$ cat config.mk
export PLATFORM = asap7
export DESIGN_NAME = key_scan
export DESIGN_NICKNAME = d
export VERILOG_FILES = /design/src/rtl/key_pkg.sv /design/src/rtl/key_filter.sv /design/src/rtl/key_scan.sv
export SDC_FILE = /design/constraint.sdc
export NUM_CORES = 1
export LEC_CHECK = 0
export ABC_AREA = 1
export BUFFER_PORTS_ARGS = -buffer_cell BUFx2_ASAP7_75t_R
export CORE_ASPECT_RATIO = 1.25
export CORE_MARGIN = 3
export CORE_UTILIZATION = 50
export CORNER = BC
export CTS_BUF_LIST = BUFx2_ASAP7_75t_R
export CTS_CLUSTER_SIZE = 25
export DETAILED_ROUTE_END_ITERATION = 10
export PLACE_DENSITY = 0.68
export SLEW_MARGIN = 10
export SYNTH_ARGS = -nofsm -noshare
export SYNTH_HDL_FRONTEND = slang
export SYNTH_SLANG_ARGS = --single-unit
$ cat constraint.sdc
# times in ps, capacitances in fF
create_clock -name sys_clk -period 260 [get_ports sys_clk]
set_input_delay 13 -clock sys_clk [delete_from_list [all_inputs] [get_ports sys_clk]]
set_output_delay 13 -clock sys_clk [all_outputs]
set_load 0.5 [all_outputs]
$ cat src/rtl/key_pkg.sv
// Shared types and helpers for the push-button debounce front end.
`timescale 1ns/1ps
package key_pkg;

  typedef enum logic [1:0] {
    IDLE,
    PRESS_FILT,
    HELD,
    REL_FILT
  } key_state_e;

  // Counter width able to hold 0..n-1, never narrower than one bit.
  function automatic int cnt_w(input int n);
    return (n < 2) ? 1 : $clog2(n);
  endfunction

endpackage

$ cat src/rtl/key_filter.sv
// One key channel: two-flop synchroniser, debounce FSM, hold counter and event pulses.
`timescale 1ns/1ps
module key_filter
  import key_pkg::*;
#(
  parameter int DEBOUNCE_CYCLES = 1_000_000,
  parameter int LONG_CYCLES     = 50_000_000
) (
  input  logic sys_clk,
  input  logic sys_rst,
  input  logic p_in,
  output logic level_o,
  output logic press_o,
  output logic release_o,
  output logic long_o
);

  localparam int CW = cnt_w(DEBOUNCE_CYCLES);
  localparam int HW = cnt_w(LONG_CYCLES);
  localparam logic [CW-1:0] CNT_LAST  = CW'(DEBOUNCE_CYCLES - 1);
  localparam logic [HW-1:0] HOLD_LAST = HW'(LONG_CYCLES - 1);

  key_state_e    state_q, state_d;
  logic          s1_q, s1_d, s2_q, s2_d;
  logic [CW-1:0] cnt_q, cnt_d;
  logic [HW-1:0] hold_q, hold_d;
  logic          long_done_q, long_done_d;
  logic          level_q, level_d;
  logic          press_q, press_d;
  logic          rel_q, rel_d;
  logic          long_q, long_d;

  always_comb begin
    s1_d        = p_in;
    s2_d        = s1_q;
    state_d     = state_q;
    cnt_d       = cnt_q;
    hold_d      = hold_q;
    long_done_d = long_done_q;
    level_d     = level_q;
    press_d     = 1'b0;
    rel_d       = 1'b0;
    long_d      = 1'b0;

    unique case (state_q)
      IDLE: begin
        if (s2_q) begin
          state_d = PRESS_FILT;
          cnt_d   = '0;
        end
      end
      PRESS_FILT: begin
        if (!s2_q) begin
          state_d = IDLE;
        end else if (cnt_q == CNT_LAST) begin
          state_d     = HELD;
          press_d     = 1'b1;
          level_d     = 1'b1;
          hold_d      = '0;
          long_done_d = 1'b0;
        end else begin
          cnt_d = cnt_q + CW'(1);
        end
      end
      HELD: begin
        if (!s2_q) begin
          state_d = REL_FILT;
          cnt_d   = '0;
        end
      end
      REL_FILT: begin
        if (s2_q) begin
          state_d = HELD;
        end else if (cnt_q == CNT_LAST) begin
          state_d = IDLE;
          rel_d   = 1'b1;
          level_d = 1'b0;
        end else begin
          cnt_d = cnt_q + CW'(1);
        end
      end
      default: state_d = IDLE;
    endcase

    // A completing release wins over a long event on the same edge.
    if ((state_q == HELD || (state_q == REL_FILT && !rel_d)) && !long_done_q) begin
      if (hold_q == HOLD_LAST) begin
        long_d      = 1'b1;
        long_done_d = 1'b1;
      end else begin
        hold_d = hold_q + HW'(1);
      end
    end
  end

  always_ff @(posedge sys_clk) begin
    if (sys_rst) begin
      state_q     <= IDLE;
      s1_q        <= 1'b0;
      s2_q        <= 1'b0;
      cnt_q       <= '0;
      hold_q      <= '0;
      long_done_q <= 1'b0;
      level_q     <= 1'b0;
      press_q     <= 1'b0;
      rel_q       <= 1'b0;
      long_q      <= 1'b0;
    end else begin
      state_q     <= state_d;
      s1_q        <= s1_d;
      s2_q        <= s2_d;
      cnt_q       <= cnt_d;
      hold_q      <= hold_d;
      long_done_q <= long_done_d;
      level_q     <= level_d;
      press_q     <= press_d;
      rel_q       <= rel_d;
      long_q      <= long_d;
    end
  end

  assign level_o   = level_q;
  assign press_o   = press_q;
  assign release_o = rel_q;
  assign long_o    = long_q;

endmodule

$ cat src/rtl/key_scan.sv
// Debounced multi-key front end: polarity normalisation plus one key_filter per channel.
`timescale 1ns/1ps
module key_scan
  import key_pkg::*;
#(
  parameter int KEY_NUM         = 4,
  parameter int DEBOUNCE_CYCLES = 1_000_000,
  parameter int LONG_CYCLES     = 50_000_000,
  parameter int KEY_ACTIVE_LOW  = 1
) (
  input  logic               sys_clk,
  input  logic               sys_rst,
  input  logic [KEY_NUM-1:0] key_in,
  output logic [KEY_NUM-1:0] key_level,
  output logic [KEY_NUM-1:0] key_press,
  output logic [KEY_NUM-1:0] key_release,
  output logic [KEY_NUM-1:0] key_long
);

  localparam logic [KEY_NUM-1:0] POL_MASK = (KEY_ACTIVE_LOW != 0) ? {KEY_NUM{1'b1}} : '0;

  logic [KEY_NUM-1:0] key_p;
  assign key_p = key_in ^ POL_MASK;

  for (genvar g = 0; g < KEY_NUM; g++) begin : g_ch
    key_filter #(
      .DEBOUNCE_CYCLES(DEBOUNCE_CYCLES),
      .LONG_CYCLES    (LONG_CYCLES)
    ) u_filter (
      .sys_clk  (sys_clk),
      .sys_rst  (sys_rst),
      .p_in     (key_p[g]),
      .level_o  (key_level[g]),
      .press_o  (key_press[g]),
      .release_o(key_release[g]),
      .long_o   (key_long[g])
    );
  end

endmodule
==> results.md, run 1 <==
* Status: finished clean
* Ys async rst share at 0
* Switch Pwr at 580 uW
* Post-detail-place hpwl at 2670 um
* CP cell instances: AND4x1 > INVx1 > NOR2x1 > NAND3x1 > OAI21x1 > BUFx4f > INVx2 > AND2x2 > AOI211x1
* Synth warnings at 1
* Drt wl/cell at ~1.8 um
* TritonCTS Buffers at 40
* Pin count of the biggest net entering global routing at 32
* M4 Wirelength at 219 um
* GRT Overall Usage at 0.0627
* I/O pin total at 22
* Flop and latch count out of synthesis at 220
* Htree depth at 2
* Worst Setup SP: g_ch[1].u_filter.cnt_q[10]$_SDFFE_PP0P_
* Clk Latency, worst-skew pair at 74 ps
* Tcrit/Tclk final at 0.976
* Clock network fraction of design power at 0.367
* Main combinational cell family by area after synthesis: simple AND/OR/NAND/NOR gates
* Achievable Freq at just under 4000 MHz
* DRT antenna net count at 0
* Total die area at 698 um2
* CTS tree: done
* Final setup viols at 0
* Primary FF master, synth: DFFHQNx1
* Worst Skew at 7.58 ps
* Crit path required time at 317 ps
* Crit path launch type: flop
* Top delay family on crit path: simple AND/OR/NAND/NOR gates
* Seq/Total Area, Yosys at 0.309
* Grt total ovfl at 0
* Crit-path max cell delay at 50 ps
* Initial DRC count at 212
* Unrepaired setup endpoints after global routing: false
* Worst-path maximum fanout at 24
* CORE AREA at 408 um2
* Avg Inst Size Synth at 0.120 um2
* Distinct cell type count after synthesis at 34
* Final setup TNS at 0 ps
* Internal power at 1.58 mW
* Simple-Gate Fraction of Synth Area at 0.375
* Post-Layout Cell Count at 2005
* XOR/XNOR share of the synthesized area at 0.0455
* Final Wtd Congestion at 0.562
* CP Capture Type: flop
* Crit-path slowest cell: DFFHQNx1
* Post-synthesis adder-cell area fraction at 0
* Fillers at 2206
* NumNets Final at about 1800
* Cell count after synthesis at 1734
* Total placed cells including tap cells at 1906
* Root buffer cell: BUFx2
* Syn nets at 1740
* N_diodes at 0
* Clk sinks at between 200 and 250
* Vias/cell at 6.86
* Layout area overhead at 6.48%
* Final Slew Violations at 0
* M3 wire len at roughly 1900 um
* HP Start: key_in[0]
* Slew Limit Headroom at 0.676
* Commonest non-fill, non-tap cell in the layout: INVx1
* Wire length on M2 at 1440 um
* Tmin final at approximately 250 ps
* CTS clk-pin slew, worst paths at 21 ps
* Worst Hold Class: in2reg
* Final wirelength at 3660 um
* Sequential power share at 0.591
* VDD IR-drop max at approximately 3 mV
* Final hold violation count at 0
* Vias in the first global route at approximately 13000
* CP bufs+invs at 3
* Max Cap Viol at 0
* Cell Area, Synth at 208 um2
* Start of the worst register-to-register path: g_ch[1].u_filter.cnt_q[10]$_SDFFE_PP0P_
* Proportion of layout cells with a drive suffix above 1 at 0.212
* First-pass GRT wire length at 6040 um
* Comb power frac at 0.043
* Leakage Power at between 100 and 150 nW
* Register-to-register setup slack at 6 ps
* Vias at between 10000 and 15000
* Sw Ratio at 0.269
* Worst-Margin Slew at 104 ps
* Arrival time worst endpoint at 311 ps
* Die Span Y at 28.8 um
* Pwr dens at 9750 nW/um2
* Clock Path Buffers at 3
* Initial Util at 0.510
* # port buffers at 21
* Placement Rows at 83
* Post-synthesis compound-gate area fraction at 0.192
* Crit Path Class: reg2reg
* Most frequent cells in the layout: INVx1, DFFHQNx1, NOR2x1
* Final Power at between 2 and 2.5 mW
* Post-route DRC at 0
* Die W at 24.2 um
* DRT Pass-1 Iters at 4
routing by layer:
layer,up-vias,part of all wire,GRT usage
M1,5791,-,-
M2,7479,0.39,0.134
M3,416,0.53,0.138
M4,65,0.060,0.0142
M5,0,0.020,0.0137
M6,0,0,0
M7,-,0,0
synthesized netlist by cell type, drive strengths merged, types with 7 or more instances:
cell type	n	area share
OAI21	91	0.051
AOI211	9	0.0076
OR4	21	0.010
AND2	80	0.034
NAND2	206	0.088
OR2	7	0.0029
XNOR2	9	0.0069
NOR3	31	0.024
AO21	44	0.019
AND4	32	0.016
AOI21	160	0.090
BUF	81	0.030
OA211	9	0.0051
OA21	31	0.015
AND3	111	0.047
INV	230	0.049
OR3	9	0.0038
NAND3	63	0.049
XOR2	50	0.039
NOR2	225	0.096
DFFHQN	220	0.31
timing repair:
action | in CTS | in global routing
hold endpoints to repair | 68 | 1
setup buffers | 0 | 0
resized for setup | 0 | 3
hold buffers | 27 | 1
endpoints found under the setup margin | 0 | 10
power by group through the flow:
stage	combinational [mW]	clock, mW	sequential [mW]
after detailed placement	0.0832	0	1.33
final	0.0919	0.791	1.27
after global placement	0.0829	0	1.33
after global routing	0.0965	0.861	1.27
after floorplan	0.0690	0	1.32
after CTS	0.0921	0.811	1.27
cell families (layout without fill, tap and decap cells):
group                  after synthesis  after routing
AO/OA/AOI/OAI                      351            351
XOR/XNOR                            59             59
buffers and inverters              311            416
flip-flops                         220            220
AND/OR/NAND/NOR                    793            793
final timing paths:
path | end | cells past startpoint
min | g_ch[0].u_filter.s1_q$_SDFF_PP0_ | 8
min reg2reg | g_ch[2].u_filter.s2_q$_SDFF_PP0_ | 1
max | g_ch[1].u_filter.hold_q[8]$_SDFF_PP0_ | 9
max reg2reg | g_ch[1].u_filter.hold_q[8]$_SDFF_PP0_ | 9
worst register-to-register path: cells and delay by family, from the launching register on:
family / cells / stage delay (ps)
AO/OA/AOI/OAI: 2 / 26
buffers and inverters: 3 / 84
flip-flops: 1 / 50
AND/OR/NAND/NOR: 4 / 78
layout make-up:
| class | count | area [um2] | area share |
|---|---|---|---|
| Inverter | 230 | 10.1 | 0.0458 |
| Tap cell | 166 | 4.84 | 0.0219 |
| Multi-Input combinational cell | 1203 | 127 | 0.576 |
| Clock inverter | 22 | 1.34 | 0.00606 |
| Sequential cell | 220 | 64.2 | 0.290 |
| Timing Repair Buffer | 115 | 9.87 | 0.0446 |
| Clock buffer | 49 | 3.57 | 0.0161 |
through the flow:
step                      hold WS, ps  setup WS (ps)  instance area, um2  utilization
after CTS                        1.88           4.24                 221        0.542
after detailed placement         21.9           13.0                 214        0.526
after floorplan                  9.40           13.3                 208            -
final                            16.0           6.14                 221        0.543
after global routing             6.52           2.60                 221        0.543
after global placement           21.9           15.9                 214        0.526
flip-flops by register name, indices dropped and copies added, names as in the netlist:
register and count:
g_ch.u_filter.hold_q 104, g_ch.u_filter.s1_q 4, g_ch.u_filter.s2_q 4, g_ch.u_filter.release_o 4, g_ch.u_filter.press_o 4, g_ch.u_filter.long_done_q 4, g_ch.u_filter.level_o 4, g_ch.u_filter.state_q 8
g_ch.u_filter.cnt_q 80, g_ch.u_filter.long_o 4
Note: power is estimated with default switching activity, not from simulation.
==> run 2: changes to the inputs <==
--- a/config.mk
+++ b/config.mk
@@ -9,12 +9,12 @@
 export BUFFER_PORTS_ARGS = -buffer_cell BUFx2_ASAP7_75t_R
 export CORE_ASPECT_RATIO = 1.25
 export CORE_MARGIN = 3
-export CORE_UTILIZATION = 50
+export CORE_UTILIZATION = 60
 export CORNER = BC
 export CTS_BUF_LIST = BUFx2_ASAP7_75t_R
 export CTS_CLUSTER_SIZE = 25
 export DETAILED_ROUTE_END_ITERATION = 10
-export PLACE_DENSITY = 0.68
+export PLACE_DENSITY = 0.79
 export SLEW_MARGIN = 10
 export SYNTH_ARGS = -nofsm -noshare
 export SYNTH_HDL_FRONTEND = slang
==> run 2 against run 1 <==
Clock power fell by 2.5%. Critical path depth up 1. Routed wire length shrank 3.1%. Worst setup slack gained 3.3 ps. Highest routed layer unchanged. Largest power group unchanged. Non-clock buffer count is 13 lower. Sequential power hardly changed. Cell area shrank 0.82%. Register-to-register slack better by 3 ps. Fmax grew 1.3%. Power down 1.0%. Worst hold slack got worse by 7.7 ps.
==> results.md, run 2 (synthesis gave the netlist of run 1 again) <==
* Crit path required time at 314 ps (-3 ps)
* N_diodes at 0 (unchanged)
* Final wirelength at 3540 um (-3.1%)
* Max Cap Viol at 0 (unchanged)
* HP Start: key_in[1]
* Clk sinks at 220 (unchanged)
* Biggest regs: g_ch.u_filter.hold_q: 104 flops, g_ch.u_filter.cnt_q: 80 flops, g_ch.u_filter.state_q: 8 flops
* Worst reg-to-reg path cell count at 10 (+1)
* Worst Skew at 7.33 ps (-0.256 ps)
* Root buffer cell: BUFx2
* Most flops, register: g_ch.u_filter.hold_q
* Crit Path Class: reg2reg
* Largest register FFs at 104 (unchanged)
* Switch Pwr at 541 uW (-6.8%)
* Final Slew Violations at 0 (unchanged)
* Proportion of layout cells with a drive suffix above 1 at 0.205 (-0.00724)
* TritonCTS Buffers at 38 (-5.0%)
* Total die area at 607 um2 (-13%)
* Htree depth at 2 (unchanged)
* Final Wtd Congestion at 0.557 (-0.77%)
* Arrival time worst endpoint at 305 ps (-6 ps)
* Internal power at 1.59 mW (+1.1%)
* Drt wl/cell at 1.80 um (-1.5%)
* Tcrit/Tclk final at 0.964 (-0.0128)
* DRT antenna net count at 0 (unchanged)
* Pwr dens at 9730 nW/um2 (-0.20%)
* Tmin final at 251 ps (-3.34 ps)
* CTS tree: done
* Status: finished clean
* Sw Ratio at 0.253 (-0.0158)
* Crit path launch type: flop
* Placement Rows at 76 (-8.4%)
* CTS clk-pin slew, worst paths at 19 ps (-2 ps)
* Die W at 22.6 um (-6.6%)
* CORE AREA at 340 um2 (-17%)
* First-pass GRT wire length at 5930 um (-1.9%)
* Most frequent cells in the layout: INVx1, DFFHQNx1, NOR2x1
* GRT Overall Usage at 0.0696 (+0.00686)
* # port buffers at 21 (unchanged)
* Pin count of the biggest net entering global routing at 44 (+38%)
* Vias/cell at 7.02 (+2.3%)
* Worst-Margin Slew at 115 ps (+11.0 ps)
* Vias in the first global route at 13300 (+0.90%)
* Clk Latency, worst-skew pair at 70 ps (-4 ps)
* Fillers at 1836 (-17%)
* NumNets Final at 1801 (-0.83%)
* Clock Path Buffers at 3 (unchanged)
* Achievable Freq at 3990 MHz (+1.3%)
* DRT Pass-1 Iters at 4 (unchanged)
* Final hold violation count at 0 (unchanged)
* Worst Setup SP: g_ch[3].u_filter.cnt_q[0]$_SDFFE_PP0P_
* Post-route DRC at 0 (unchanged)
* Final setup viols at 0 (unchanged)
* Start of the worst register-to-register path: g_ch[3].u_filter.cnt_q[0]$_SDFFE_PP0P_
* Initial DRC count at 237 (+12%)
* Worst-path maximum fanout at 12 (-50%)
* Die Span Y at 26.8 um (-6.9%)
* Slew Limit Headroom at 0.642 (-0.0345)
* Post-detail-place hpwl at 2600 um (-2.8%)
* VDD IR-drop max at 6.09 mV (+99%)
* Grt total ovfl at 0 (unchanged)
* Comb power frac at 0.042 (about the same)
* Final Power at 2.14 mW (-1.0%)
* Final setup TNS at 0 ps (unchanged)
* Unrepaired setup endpoints after global routing: false
* Clock network fraction of design power at 0.361 (-0.006)
* CP Capture Type: flop
* Layout area overhead at 5.60%
* Initial Util at 0.611 (+0.101)
* Worst Hold Class: in2reg
* Vias at 13800 (+0.71%)
* Hold depth at 7 (-1)
* I/O pin total at 22 (unchanged)
* Commonest non-fill, non-tap cell in the layout: INVx1
* Leakage Power at 132 nW (-1.3%)
* Sequential power share at 0.597 (+0.006)
run 2: cell types whose count changed in the layout (fill, tap and decap cells not counted), sizes merged:
| cell | before | now |
|---|---|---|
| INV | 252 | 239 |
| BUF | 164 | 159 |
run 2: area by class of cell:
class / count / area [um2] / share of cell area
inverter: 230 / 10.1 / 0.0462
sequential: 220 / 64.2 / 0.292
tap: 152 / 4.43 / 0.0202
multi-input combinational: 1203 / 127 / 0.581
clock buffer: 57 / 4.16 / 0.0189
timing repair buffer: 102 / 8.63 / 0.0393
clock inverter: 9 / 0.525 / 0.00239
run 2: through the flow:
| stage | std cells | setup WS [ps] | hold slack (ps) | utilization | area, um2 |
|---|---|---|---|---|---|
| 2_1_floorplan | 1734 | 13.3 | 9.40 | - | 208 |
| 3_3_place_gp | 1879 | 16.8 | 21.7 | 0.625 | 213 |
| 3_5_place_dp | 1879 | 12.4 | 21.9 | 0.625 | 213 |
| 4_1_cts | 1968 | 3.77 | 0.883 | 0.644 | 219 |
| 5_1_grt | 1973 | 1.42 | 0.791 | 0.645 | 220 |
| 6_report | 1973 | 9.48 | 8.29 | 0.645 | 220 |
run 2: final timing paths:
| check | end | slack, ps |
|---|---|---|
| worst max-delay path | g_ch[3].u_filter.hold_q[25]$_SDFF_PP0_ | 9 |
| worst min-delay path | g_ch[1].u_filter.s1_q$_SDFF_PP0_ | 8 |
| worst max register to register | g_ch[3].u_filter.hold_q[25]$_SDFF_PP0_ | 9 |
| worst min register to register | g_ch[0].u_filter.s2_q$_SDFF_PP0_ | 32 |
run 2: per-layer routing:
metal	vias to the layer above	GRT usage	routed length (um)
M1	5758	-	-
M2	7613	0.146	1330
M3	415	0.159	1940
M4	63	0.0149	222
M5	0	0.0118	58
M6	0	0	0
M7	-	0	0
run 2: worst max-delay path: stages, from the launching register on:
cell,delay (ps)
DFFHQNx1,54
NOR2x2,17
NAND2x2,13
NOR2x2,15
NAND2x2,15
NOR2x2,17
NAND2x1,44
NAND2x2,25
INVx2,13
NAND2x1,9
AOI21x1,8
run 2: timing repair:
| item | CTS | global route |
|---|---|---|
| gates resized for setup | 0 | 2 |
| hold endpoints to repair | 18 | 2 |
| setup endpoints to repair | 0 | 24 |
| hold buffers | 23 | 2 |
| setup buffers | 0 | 3 |
run 2: power by group through the flow:
stage	registers (mW)	logic (mW)	clock network (mW)
final	1.27	0.0898	0.771
after global routing	1.27	0.0938	0.827
after CTS	1.27	0.0894	0.782
after detailed placement	1.32	0.0816	0
after global placement	1.32	0.0813	0
after floorplan	1.32	0.0690	0
==> run 3: changes to the inputs <==
--- a/config.mk
+++ b/config.mk
@@ -9,12 +9,11 @@
 export BUFFER_PORTS_ARGS = -buffer_cell BUFx2_ASAP7_75t_R
 export CORE_ASPECT_RATIO = 1.25
 export CORE_MARGIN = 3
-export CORE_UTILIZATION = 60
+export CORE_UTILIZATION = 45
 export CORNER = BC
 export CTS_BUF_LIST = BUFx2_ASAP7_75t_R
 export CTS_CLUSTER_SIZE = 25
 export DETAILED_ROUTE_END_ITERATION = 10
-export PLACE_DENSITY = 0.79
 export SLEW_MARGIN = 10
 export SYNTH_ARGS = -nofsm -noshare
 export SYNTH_HDL_FRONTEND = slang
==> constraint.sdc (replaced) <==
# times in ps, capacitances in fF
create_clock -name sys_clk -period 260 [get_ports sys_clk]
set_input_delay 39 -clock sys_clk [delete_from_list [all_inputs] [get_ports sys_clk]]
set_output_delay 39 -clock sys_clk [all_outputs]
set_load 0.5 [all_outputs]
==> run 3 against run 2 <==
Register-to-register slack gained 2 ps. Worst setup slack gained 2.2 ps. Combinational power down 3.1%. Clock power is 2.7% higher. Global-route usage fell by 1.0 points. Flip-flop and latch count did not move. Clock-buffer cell count up 1. Sequential share of layout area down 0.12 points. Critical path depth unchanged.
==> results.md, run 3 (synthesis gave the netlist of run 1 again) <==
* Achievable Freq at 4030 MHz (+0.90%)
* Final wirelength at 3710 um (+4.7%)
* Placement Rows at 88 (+16%)
* CORE AREA at 455 um2 (+34%)
* Dpl ws at 11.3 ps (-1.10 ps)
* Most frequent cells in the layout: INVx1, DFFHQNx1, NOR2x1
* # port buffers at 21 (unchanged)
* Final setup viols at 0 (unchanged)
* Post-detail-place hpwl at 2720 um (+4.8%)
* Root buffer cell: BUFx2
* I/O pin total at 22 (unchanged)
* Worst-Margin Slew at 115 ps (+0.0164 ps)
* Hold depth at 3 (-4)
* Tcrit/Tclk final at 0.955 (-0.00857)
* CTS tree: done
* Vias at 13500 (-2.6%)
* Htree depth at 2 (unchanged)
* Largest register FFs at 104 (unchanged)
* Tmin final at 248 ps (-2.23 ps)
* Arrival time worst endpoint at 307 ps (+2 ps)
* Most flops, register: g_ch.u_filter.hold_q
* Clock Path Buffers at 3 (unchanged)
* Clk Latency, worst-skew pair at 73 ps (+3 ps)
* Final hold violation count at 0 (unchanged)
* Worst Hold Class: in2reg
* N_diodes at 0 (unchanged)
* CP Capture Type: flop
* Initial DRC count at 163 (-31%)
* Layout area overhead at 6.04%
* Vias in the first global route at 13300 (-0.42%)
* Max Cap Viol at 0 (unchanged)
* Crit path required time at 319 ps (+5 ps)
* Pin count of the biggest net entering global routing at 36 (-18%)
* Worst Skew at 6.97 ps (-0.353 ps)
* Slew Limit Headroom at 0.641 (about the same)
* Worst reg-to-reg path cell count at 10 (unchanged)
* DRT Pass-1 Iters at 4 (unchanged)
* Post-route DRC at 0 (unchanged)
* CTS clk-pin slew, worst paths at 19 ps (about the same)
* Unrepaired setup endpoints after global routing: false
* Pwr dens at 9780 nW/um2 (+0.55%)
* NumNets Final at 1800 (-0.056%)
* GRT Overall Usage at 0.0595 (-0.0101)
* Status: finished clean
* Drt wl/cell at 1.86 um (+3.6%)
* Leakage Power at 133 nW (+0.81%)
* Final Slew Violations at 0 (unchanged)
* Biggest regs: g_ch.u_filter.hold_q: 104 flops, g_ch.u_filter.cnt_q: 80 flops, g_ch.u_filter.state_q: 8 flops
* Die Span Y at 30.0 um (+12%)
* Setup ws final at 11.7 ps (+2.23 ps)
* Grt total ovfl at 0 (unchanged)
* DRT antenna net count at 0 (unchanged)
* First-pass GRT wire length at 6180 um (+4.2%)
* Final setup TNS at 0 ps (unchanged)
* Total die area at 757 um2 (+25%)
* Proportion of layout cells with a drive suffix above 1 at 0.203 (-0.00175)
* Crit path launch type: flop
* Commonest non-fill, non-tap cell in the layout: INVx1
* Final Wtd Congestion at 0.583 (+4.6%)
* Initial Util at 0.456 (-0.155)
* Crit Path Class: reg2reg
* Worst-path maximum fanout at 11 (-1)
* Die W at 25.2 um (+11%)
* Vias/cell at 6.77 (-3.5%)
* VDD IR-drop max at 2.82 mV (-54%)
* TritonCTS Buffers at 42 (+11%)
* Clk sinks at 220 (unchanged)
run 3: changes by cell type in the layout (fill, tap and decap cells not counted), sizes merged:
cell / before / now
BUF: 159 / 155
run 3: path summary, 6_finish.rpt:
check                                    startpoint                                 endpoint  slack [ps]
max reg2reg  g_ch[3].u_filter.cnt_q[0]$_SDFFE_PP0P_  g_ch[3].u_filter.cnt_q[14]$_SDFFE_PP0P_          12
min                                         sys_rst  g_ch[2].u_filter.cnt_q[18]$_SDFFE_PP0P_           9
min reg2reg        g_ch[2].u_filter.s1_q$_SDFF_PP0_         g_ch[2].u_filter.s2_q$_SDFF_PP0_          32
max          g_ch[3].u_filter.cnt_q[0]$_SDFFE_PP0P_  g_ch[3].u_filter.cnt_q[14]$_SDFFE_PP0P_          12
run 3: worst max-delay path, stage by stage (launching register included):
cell and delay [ps]:
DFFHQNx1 54, NOR2x2 17, NAND2x2 13, NOR2x2 15
NAND2x2 15, NOR2x2 17, NOR2x1 37, BUFx3 26
AND2x2 19, NAND2x1 9, AOI211x1 11
run 3: final cells by class:
cell class | count | area (um2)
Timing Repair Buffer | 97 | 8.69
Inverter | 230 | 10.1
Clock buffer | 58 | 4.23
Sequential cell | 220 | 64.2
Tap cell | 176 | 5.13
Multi-Input combinational cell | 1203 | 128
Fill cell | 2427 | 235
Clock inverter | 9 | 0.525
run 3: metrics by stage:
stage	std cells	power [mW]	util	cell area [um2]	hold WS, ps
floorplan	1734	1.39	-	208	32.8
global placement	1907	1.41	0.470	214	33.3
detailed placement	1907	1.41	0.470	214	33.6
CTS	1987	2.18	0.483	220	0.0930
global route	1993	2.23	0.484	220	1.22
finish	1993	2.16	0.484	220	8.96
run 3: repair_timing:
item / in CTS / in global routing
hold buffers: 13 / 4
resized for setup: 0 / 4
setup buffers: 0 / 2
endpoints found under the hold margin: 14 / 4
endpoints found under the setup margin: 0 / 10
run 3: where the power goes:
part / internal [mW] / switching (mW) / total [mW] / leakage (nW)
Sequential: 1.27 / 0.00362 / 1.28 / 36.3
Clock: 0.300 / 0.492 / 0.792 / 2.82
Combinational: 0.0266 / 0.0603 / 0.0870 / 93.6
run 3: per-layer routing:
metal / routed length (um) / share of wire / track usage / vias up
M1: - / - / - / 5752
M2: 1510 / 0.41 / 0.128 / 7342
M3: 1920 / 0.52 / 0.130 / 330
M4: 198 / 0.053 / 0.0157 / 70
M5: 78 / 0.021 / 0.0118 / 0
M6: 0 / 0 / 0 / 0
M7: 0 / 0 / 0 / -
